[src/rtl/dec3to8_stream.sv]
// Streaming binary-to-one-hot decoder with a two-entry skid buffer.
// The word is decoded at accept time and registered, so out_onehot never depends combinationally on in_code.
//
// state    | meaning
// ---------+--------------------------------------------------
// ST_EMPTY | nothing buffered, out_valid=0, out_onehot=0
// ST_ONE   | main register holds the word being presented
// ST_TWO   | main presented, skid holds the next word, stall input
module dec3to8_stream #(
  parameter int IN_W  = 3,
  parameter int OUT_W = 1 << IN_W,
  parameter int CNT_W = 8
) (
  input  logic             clk,
  input  logic             rst,
  input  logic             in_valid,
  output logic             in_ready,
  input  logic [IN_W-1:0]  in_code,
  input  logic             in_en,
  output logic             out_valid,
  input  logic             out_ready,
  output logic [OUT_W-1:0] out_onehot,
  output logic [CNT_W-1:0] dec_count
);

  typedef enum logic [1:0] {
    ST_EMPTY = 2'd0,
    ST_ONE   = 2'd1,
    ST_TWO   = 2'd2
  } state_t;

  state_t             state_q, state_d;
  logic [OUT_W-1:0]   main_q, skid_q;
  logic [CNT_W-1:0]   dec_count_q;
  logic [OUT_W-1:0]   word_in;
  logic               accept, pop;
  logic               load_main, load_skid, main_from_skid;

  // in_ready comes from state and reset only, keeping out_ready off the input path
  assign in_ready  = (state_q != ST_TWO) && !rst;
  assign out_valid = (state_q != ST_EMPTY);
  assign out_onehot = out_valid ? main_q : '0;
  assign dec_count = dec_count_q;

  assign accept = in_valid && in_ready;
  assign pop    = out_valid && out_ready;

  assign word_in = in_en ? (OUT_W'(1) << in_code) : '0;

  always_comb begin
    state_d        = state_q;
    load_main      = 1'b0;
    load_skid      = 1'b0;
    main_from_skid = 1'b0;
    unique case (state_q)
      ST_EMPTY: begin
        if (accept) begin
          load_main = 1'b1;
          state_d   = ST_ONE;
        end
      end
      ST_ONE: begin
        if (accept && pop) begin
          load_main = 1'b1;
        end else if (accept) begin
          load_skid = 1'b1;
          state_d   = ST_TWO;
        end else if (pop) begin
          state_d = ST_EMPTY;
        end
      end
      ST_TWO: begin
        if (pop) begin
          main_from_skid = 1'b1;
          state_d        = ST_ONE;
        end
      end
      default: state_d = ST_EMPTY;
    endcase
  end

  always_ff @(posedge clk) begin
    if (rst) begin
      state_q     <= ST_EMPTY;
      main_q      <= '0;
      skid_q      <= '0;
      dec_count_q <= '0;
    end else begin
      state_q <= state_d;
      if (load_main) begin
        main_q <= word_in;
      end else if (main_from_skid) begin
        main_q <= skid_q;
      end
      if (load_skid) begin
        skid_q <= word_in;
      end else if (main_from_skid) begin
        skid_q <= '0;
      end
      // counts at the accept edge; wraps silently
      if (accept && in_en) begin
        dec_count_q <= dec_count_q + CNT_W'(1);
      end
    end
  end

endmodule

[config.mk]
export PLATFORM = ihp-sg13g2
export DESIGN_NAME = dec3to8_stream
export DESIGN_NICKNAME = d
export VERILOG_FILES = /design/src/rtl/dec3to8_stream.sv
export SDC_FILE = /design/constraint.sdc
export NUM_CORES = 1
export LEC_CHECK = 0
export ABC_CLOCK_PERIOD_IN_PS = 890
export BUFFER_PORTS_ARGS = -buffer_cell sg13g2_buf_4
export CORE_UTILIZATION = 40
export CTS_BUF_LIST = sg13g2_buf_4 sg13g2_buf_8 sg13g2_buf_16
export DETAILED_ROUTE_END_ITERATION = 12
export SLEW_MARGIN = 40
export SYNTH_ARGS = -nofsm -noshare
export SYNTH_HDL_FRONTEND = slang
export SYNTH_SLANG_ARGS = --single-unit
[constraint.sdc]
create_clock -name clk -period 0.89 [get_ports clk]
set_input_delay 0.089 -clock clk [delete_from_list [all_inputs] [get_ports clk]]
set_output_delay 0.089 -clock clk [all_outputs]
set_load 0.05 [all_outputs]
==> results.yml, run 1 <==
outcome:
  status: "finished, violations left"
  violations: "negative setup slack"
route:
  ant_nets: 0
  routedWlPerCell_um: 21.0
  routed_wl_mm: 5.12
  avgViaCountPerCell: 5.29
  num_vias: 1291
  route.detailed.drc: 0
  firstDrtPassIters: 4
  drt_iter0_drc: 70
sta:
  fmax_mhz: 1030
  setup_slack_ns: -0.0782
  worst_clock_skew_ns: 0.00898
  rsz0062_at_grt: "true"
  setup_viol: 31
  post-route-period-util_pct: 109
  slew_headroom_pct: 92.7
  finalHoldViolCount: 0
  finalHoldWorstSlack_ns: 0.0490
  period_needed_ns: 0.968
  setup-tns-final_ns: -1.35
  worstMarginPinSlew_ns: 0.183
  slew_violations: 0
  drv_fanout: 0
power:
  p_leak_nw: 158
  ir_drop_uv: 6380
  powerDensity_nw_per_um2: 629
  power_w: 0.00235
synth:
  yosys_most_used_dff: "dfrbpq_1"
  netlist.area_leader.share_pct: 51.2
  seq_area_frac_synth_pct: 51.2
  ys_types: 29
  synthTopCellsByArea: "dfrbpq_1 51%, nand3_1 6.2%, nand2_1 5.8%"
  post-synth-top-count-cell: "dfrbpq_1"
  yosysWarnings: 1
  syn-cell-area_sq_um: 2490
  yosysTopAreaCell: "dfrbpq_1"
  synth_seq_cells: 26
  avgSynthCellArea_sq_um: 16.1
  synth_common_cells: "26 x dfrbpq_1, 20 x nand2_1, 17 x nand3_1"
  syn_inst: 155
worst_setup_path:
  critPathLaunchType: "flip-flop"
  endpoint_kind: "flip-flop"
  crit_arrival_ns: 1.04
  cp.required_ns: 0.96
  path_class: "reg2reg"
  worstPathMaxFanout: 7
cts:
  postCtsHoldBufs: 0
  cts_sinks: 26
  clock_latency_ns: 0.20
  cts_tree: "done"
  clockBufferDepth: 2
  cts_root_buf: "buf_4"
  htree_levels: 2
  clk_pin_slew_ns: 0.05
  numCtsBuffers: 5
finish:
  multi_input_area_sq_um: 1260
  fillers: 328
  antennaDiodeCount: 0
  utilization_pct: 63.3
  regArea_sq_um: 1280
  drive_gt1_share_pct: 35.2
  nets: 251
  area_growth_pct: 50.4
grt:
  grt_first_pass_wirelength_mm: 8.06
  grt_usage_pct: 5.63
  grt_max_degree: 9
  grt-ovfl-total: 0
  antenna_found_initial: 0
  grt_pass1_vias: 1390
placed_design:
  place_congestion: 0.487
  io_buffers: 25
  dp_hpwl_mm: 3.79
  dp_slack_ns: -0.0824
worst_hold_path:
  hp-class: "in2reg"
floorplanning:
  num_io_pins: 26
  start_util_pct: 42.1
  die-area_sq_um: 13000
  num_rows: 20
  well_tap_count: 0
  die_h_um: 114
  core_area_sq_um: 5910
  die_w_um: 114
job:
  max-cap-violations: 0
[stage by stage]
stage,instance area [sq um],std cells
2_1_floorplan,2680,180
3_5_place_dp,3270,230
6_report,3740,244
4_1_cts,3580,241
3_3_place_gp,3270,230
5_1_grt,3740,244
[final cells by class]
cell class	count	area share [%]
Clock inverter	3	0.436
Clock buffer	5	1.94
Multi-Input combinational cell	116	33.6
Tie cell	26	5.04
Inverter	5	1.07
Sequential cell	26	34.3
Timing Repair Buffer	63	23.7
[critical path: stages, from the launching register on]
cell	delay, ns
dfrbpq_2	0.19
nand3_1	0.12
or4_1	0.30
or3_1	0.17
a21oi_2	0.06
[power by group]
part / switching [W] / total [W] / internal, W
sequential: 0.00000862 / 0.00160 / 0.00159
clock: 0.000262 / 0.000480 / 0.000218
combinational: 0.000139 / 0.000272 / 0.000133
[flip-flops by register name (all words and copies together), names as in the netlist]
name and count:
dec_count 8, skid_q 8, main_q 8, state_q 2
[cell families (layout without fill, tap and decap cells)]
kind of cell / after synthesis / in the layout / synth area share (%)
buf+inv: 12 / 76 / 3.57
other cells: 1 / 26 / 0.292
compound gates: 30 / 30 / 11.8
xor+xnor: 3 / 3 / 1.75
flops: 26 / 26 / 51.2
simple gates: 81 / 81 / 30.0
mux: 2 / 2 / 1.46
[placed cells by master, fill, tap and decap left out, types with 2 or more instances in the layout]
cell type  netlist  layout
o21ai_1          6       6
nand2_2          0      10
nor4_1           4       2
nand3_1         17      17
buf_8            0      15
nor2_2           1       3
buf_4            1      23
nor2_1           5       3
nand3b_1         3       3
nor3_2           1       3
nor4_2           0       2
nor3_1           6       4
inv_1            5       7
a21oi_2          0       2
dfrbpq_2         0       5
or3_1            3       3
nor2b_2          1      11
a21oi_1         15      13
buf_2            2       8
mux2_1           2       2
tiehi            1      26
nand2b_1         4       2
and3_1           2       2
dfrbpq_1        26      21
xnor2_1          3       3
nand2b_2         0       2
buf_1            4      21
a22oi_1          7       7
nand2_1         20      10
[routing by layer]
layer / wire (um) / up-vias / GRT usage (%) / part of all wire, %
Metal2: 3090 / 567 / 14.7 / 60
Metal4: 9 / 0 / 0 / 0.18
Metal3: 2020 / 6 / 8.51 / 40
Metal1: - / 718 / - / -
Metal5: 0 / - / 0 / 0
[final timing paths]
kind / from / to / depth (start not counted) / slack [ns]
min: out_ready / state_q[1] / 2 / 0.05
max: dec_count[0] / dec_count[7] / 4 / -0.08
min reg2reg: main_q[6] / main_q[6] / 2 / 0.29
max reg2reg: dec_count[0] / dec_count[7] / 4 / -0.08
[timing repair]
| item | CTS | global route |
|---|---|---|
| endpoints found under the setup margin | 33 | 35 |
| gates cloned | 0 | 0 |
| gates resized for setup | 39 | 19 |
| setup buffers | 3 | 3 |
| pin swaps | 17 | 15 |
Note: power is estimated with default switching activity, not from simulation.
==> inputs of run 2 (changes only) <==
--- a/config.mk
+++ b/config.mk
@@ -7,9 +7,11 @@
 export LEC_CHECK = 0
 export ABC_CLOCK_PERIOD_IN_PS = 890
 export BUFFER_PORTS_ARGS = -buffer_cell sg13g2_buf_4
-export CORE_UTILIZATION = 40
+export CORE_UTILIZATION = 50
 export CTS_BUF_LIST = sg13g2_buf_4 sg13g2_buf_8 sg13g2_buf_16
 export DETAILED_ROUTE_END_ITERATION = 12
+export PLACE_DENSITY = 0.77
+export SKIP_LAST_GASP = 1
 export SLEW_MARGIN = 40
 export SYNTH_ARGS = -nofsm -noshare
 export SYNTH_HDL_FRONTEND = slang
==> run 2 against run 1 <==
The run still ends with negative setup slack unresolved; maximum frequency fell by 3.6%; die area fell by 14%; clock power barely moved; design area fell by 3.7%; total power fell by 2.1%; utilization rose by 12 points; register-to-register slack got worse by 0.04 ns; global-route usage rose by 1.1 points; critical path type unchanged; largest cell class unchanged; highest routed layer unchanged.
==> results.yml, run 2 (synthesized netlist as in run 1, its figures left out) <==
sta:
  post-route-period-util_pct: 113
  worstMarginPinSlew_ns: 0.203
  setup-tns-final_ns: -1.42
  fmax_mhz: 995
  worst_clock_skew_ns: 0.00873
  finalHoldViolCount: 0
  setup_slack_ns: -0.115
  rsz0062_at_grt: "true"
  finalHoldWorstSlack_ns: 0.0558
  setup_viol: 23
  period_needed_ns: 1.00
  slew_headroom_pct: 91.9
  slew_violations: 0
  drv_fanout: 0
floorplanning:
  num_rows: 18
  die-area_sq_um: 11100
  die_w_um: 106
  well_tap_count: 0
  num_io_pins: 26
  start_util_pct: 52.2
  die_h_um: 106
  core_area_sq_um: 4770
worst_setup_path:
  worstPathMaxFanout: 6
  path_class: "reg2reg"
  crit_path_top_delay_cell: "or4_1"
  crit_family: "simple AND/OR/NAND/NOR gates"
  cp.required_ns: 0.96
  endpoint_kind: "flip-flop"
  crit_arrival_ns: 1.08
  cp-startpoint: "dec_count[0]"
  cp_num_buf_inv: 0
  reg2reg_from: "dec_count[0]"
  crit_chain: "nand3_1, or4_1, o21ai_1, a21oi_1"
  critPathLaunchType: "flip-flop"
  max_stage_delay_ns: 0.30
power:
  powerDensity_nw_per_um2: 639
  p_leak_nw: 95.1
  ir_drop_uv: 4950
finish:
  drive_gt1_share_pct: 29.3
  nets: 253
  area_growth_pct: 44.8
  layout_commonest_cell: "tiehi"
  antennaDiodeCount: 0
  final_cell_mix: "26 x tiehi, 25 x buf_4, 24 x buf_1"
  utilization_pct: 75.6
  fillers: 229
route:
  avgViaCountPerCell: 5.49
  num_vias: 1351
  firstDrtPassIters: 4
  route.metal4.wl_um: 147
  wl_metal2_mm: 3.00
  routedWlPerCell_um: 20.9
  route.detailed.drc: 0
  wl_metal3_mm: 2.01
  routed_wl_mm: 5.15
  drt_iter0_drc: 65
  ant_nets: 0
placed_design:
  io_buffers: 25
  dp_hpwl_mm: 3.89
  place_congestion: 0.492
  dp_slack_ns: -0.152
grt:
  antenna_found_initial: 0
  grt_usage_pct: 6.75
  grt-ovfl-total: 0
  grt_pass1_vias: 1350
  grt_first_pass_wirelength_mm: 8.33
  grt_max_degree: 9
outcome:
  status: "finished, violations left"
  violations: "negative setup slack"
cts:
  clock_latency_ns: 0.20
  cts_sinks: 26
  clk_pin_slew_ns: 0.05
  cts_tree: "done"
  cts_root_buf: "buf_4"
  htree_levels: 2
  postCtsHoldBufs: 0
  clockBufferDepth: 2
  numCtsBuffers: 5
worst_hold_path:
  hold_start: "out_ready"
  hp-class: "in2reg"
job:
  max-cap-violations: 0
run 2: changes by cell type in the layout (fill, tap and decap cells not counted), moves of 3 or more:
cell | before | now
nand2_1 | 10 | 17
buf_8 | 15 | 11
buf_1 | 21 | 24
nand2_2 | 10 | 3
run 2: power breakdown:
| part | total [W] | switching [W] | internal, W |
|---|---|---|---|
| Combinational | 0.000226 | 0.000128 | 0.0000977 |
| Sequential | 0.00160 | 0.00000771 | 0.00159 |
| Clock | 0.000478 | 0.000260 | 0.000218 |
| Total | 0.00231 | 0.000396 | 0.00191 |
run 2: stage by stage:
| step | cells | cell area (sq um) | total power [W] |
|---|---|---|---|
| final | 246 | 3610 | 0.00231 |
| after CTS | 242 | 3530 | 0.00229 |
| after detailed placement | 230 | 3270 | 0.00182 |
| after global routing | 246 | 3610 | 0.00237 |
| after global placement | 230 | 3270 | 0.00181 |
| after floorplan | 180 | 2680 | 0.00172 |
run 2: timing repair:
item | 4_1_cts | 5_1_grt
setup buffers | 4 | 4
gates resized for setup | 25 | 10
pin swaps | 8 | 10
endpoints found under the setup margin | 31 | 32
run 2: worst paths after layout:
| check | end | slack, ns | depth (start not counted) |
|---|---|---|---|
| max | dec_count[6] | -0.11 | 4 |
| max reg2reg | dec_count[6] | -0.11 | 4 |
| min | state_q[1] | 0.06 | 2 |
| min reg2reg | main_q[3] | 0.29 | 2 |
run 2: worst register-to-register path: cells and delay by family, from the launching register on:
family	cells	stage delay, ns
compound gates	2	0.29
flops	1	0.20
simple gates	2	0.39
run 2: per-layer routing:
| layer | GRT usage, % | up-vias | share of wire [%] |
|---|---|---|---|
| Metal5 | 0 | - | 0 |
| Metal4 | 0.0443 | 0 | 2.9 |
| Metal3 | 9.17 | 31 | 39 |
| Metal2 | 19.1 | 600 | 58 |
| Metal1 | - | 720 | - |
run 2: cell type report:
type / count / area [sq um] / area share (%)
tie cells: 26 / 189 / 5.23
inverters: 5 / 27.2 / 0.755
repair buffers: 65 / 815 / 22.6
multi-input cells: 116 / 1200 / 33.4
flip-flops and latches: 26 / 1280 / 35.6
clock buffers: 5 / 72.6 / 2.01
clock inverters: 3 / 16.3 / 0.453
==> inputs of run 3 (changes only) <==
--- a/config.mk
+++ b/config.mk
@@ -11,6 +11,7 @@
 export CTS_BUF_LIST = sg13g2_buf_4 sg13g2_buf_8 sg13g2_buf_16
 export DETAILED_ROUTE_END_ITERATION = 12
 export PLACE_DENSITY = 0.77
+export SETUP_SLACK_MARGIN = 0.05
 export SKIP_LAST_GASP = 1
 export SLEW_MARGIN = 40
 export SYNTH_ARGS = -nofsm -noshare
==> run 3 against run 2 <==
The flow still finishes with violations (negative setup slack); die area is the same; via count decreased by 1.0%; flip-flop and latch count unchanged; wire length is 2.8% lower; setup slack better by 0.027 ns; first-iteration DRC count increased by 78%; cell count did not move; design area is 3.4% higher; total power increased by 0.81%.
==> results.yml, run 3 (synthesized netlist as in run 1, its figures left out) <==
sta:
  slew_headroom_pct: 90.7
  post-route-period-util_pct: 110
  rsz0062_at_grt: "true"
  worst_clock_skew_ns: 0.00879
  worstMarginPinSlew_ns: 0.233
  slew_violations: 0
  setup_viol: 24
  setup-tns-final_ns: -1.39
  period_needed_ns: 0.977
  finalHoldViolCount: 0
  drv_fanout: 0
  fmax_mhz: 1020
  setup_slack_ns: -0.0875
cts:
  clk_pin_slew_ns: 0.05
  htree_levels: 2
  cts_tree: "done"
  clock_latency_ns: 0.20
  cts_sinks: 26
  cts_root_buf: "buf_4"
  postCtsHoldBufs: 0
  clockBufferDepth: 2
  numCtsBuffers: 5
power:
  comb_power_share_pct: 10.6
  clock_power_share_pct: 20.5
  p_seq_share_pct: 68.9
  swShare_pct: 17.1
  powerDensity_nw_per_um2: 624
  power_w: 0.00232
  ir_drop_uv: 3660
  p_leak_nw: 96.1
  power_switching_w: 0.000398
  p_int_w: 0.00193
floorplanning:
  well_tap_count: 0
  die_h_um: 106
  num_io_pins: 26
  core_area_sq_um: 4770
  die_w_um: 106
  num_rows: 18
  die-area_sq_um: 11100
  start_util_pct: 52.2
route:
  wl_metal3_mm: 1.89
  route.detailed.drc: 0
  routedWlPerCell_um: 20.4
  avgViaCountPerCell: 5.43
  drt_iter0_drc: 116
  routed_wl_mm: 5.01
  route.metal4.wl_um: 257
  ant_nets: 0
  wl_metal2_mm: 2.86
  highest-signal-layer: "Metal4"
  firstDrtPassIters: 4
  num_vias: 1337
finish:
  area_growth_pct: 49.7
  utilization_pct: 78.2
  drive_gt1_share_pct: 36.2
  antennaDiodeCount: 0
  nets: 253
  layout_commonest_cell: "tiehi"
  final_cell_mix: "26 x tiehi, 24 x buf_4, 24 x buf_1"
placed_design:
  dp_hpwl_mm: 3.81
  io_buffers: 25
  place_congestion: 0.490
grt:
  grt_usage_pct: 6.80
  grt-ovfl-total: 0
  antenna_found_initial: 0
  grt_max_degree: 9
  grt_pass1_vias: 1388
  grt_first_pass_wirelength_mm: 8.29
worst_setup_path:
  crit_arrival_ns: 1.05
  path_class: "reg2reg"
  worstPathMaxFanout: 7
  endpoint_kind: "flip-flop"
  critPathLaunchType: "flip-flop"
  cp.required_ns: 0.97
worst_hold_path:
  hp-class: "in2reg"
outcome:
  violations: "negative setup slack"
  status: "finished, violations left"
job:
  max-cap-violations: 0
[run 3: changes by cell type in the layout (fill, tap and decap cells not counted), moves of 2 or more]
cell     delta
nor2b_2     +2
nand2_1    -10
nand2_2    +10
nor2b_1     -2
nor3_1      -2
nor3_2      +2
a21oi_1     -3
a21oi_2     +3
[run 3: what timing repair did]
action / in CTS / in global routing
gates resized for setup: 35 / 22
setup buffers: 4 / 3
pin swaps: 12 / 10
setup endpoints to repair: 34 / 34
[run 3: final cells by class]
| class | count | area, sq um |
|---|---|---|
| Clock buffer | 5 | 72.6 |
| Clock inverter | 3 | 16.3 |
| Sequential cell | 26 | 1280 |
| Fill cell | 190 | 1040 |
| Inverter | 5 | 39.9 |
| Timing Repair Buffer | 65 | 860 |
| Tie cell | 26 | 189 |
| Multi-Input combinational cell | 116 | 1270 |
[run 3: final timing paths]
check,from,to,slack (ns),depth (start not counted)
min,out_ready,state_q[1],0.07,2
max reg2reg,state_q[1],dec_count[7],-0.09,5
max,state_q[1],dec_count[7],-0.09,5
min reg2reg,main_q[3],main_q[3],0.29,2
[run 3: through the flow]
| stage | area [sq um] | setup slack (ns) | instances | hold WS (ns) |
|---|---|---|---|---|
| 3_5_place_dp | 3270 | -0.0857 | 231 | 0.268 |
| 4_1_cts | 3600 | -0.0509 | 243 | 0.0564 |
| 5_1_grt | 3730 | -0.157 | 246 | 0.0467 |
| 2_1_floorplan | 2680 | -0.105 | 180 | 0.147 |
| 6_report | 3730 | -0.0875 | 246 | 0.0658 |
| 3_3_place_gp | 3270 | -0.0409 | 231 | 0.259 |
[run 3: critical path, stage by stage, from the launching register on]
cell	delay (ns)
dfrbpq_2	0.21
nor2b_2	0.10
buf_1	0.07
or4_1	0.23
or3_1	0.17
a21oi_2	0.07
[run 3: power groups by stage]
stage | logic, W | registers (W) | clock network [W]
after floorplan | 0.0000945 | 0.00163 | 0
after global placement | 0.000182 | 0.00162 | 0
after detailed placement | 0.000186 | 0.00162 | 0
after CTS | 0.000231 | 0.00160 | 0.000490
after global routing | 0.000264 | 0.00160 | 0.000549
final | 0.000246 | 0.00160 | 0.000476
[run 3: layer usage]
| layer | vias up | track usage [%] |
|---|---|---|
| Metal1 | 720 | - |
| Metal4 | 0 | 0 |
| Metal3 | 44 | 9.27 |
| Metal5 | - | 0 |
| Metal2 | 573 | 19.2 |
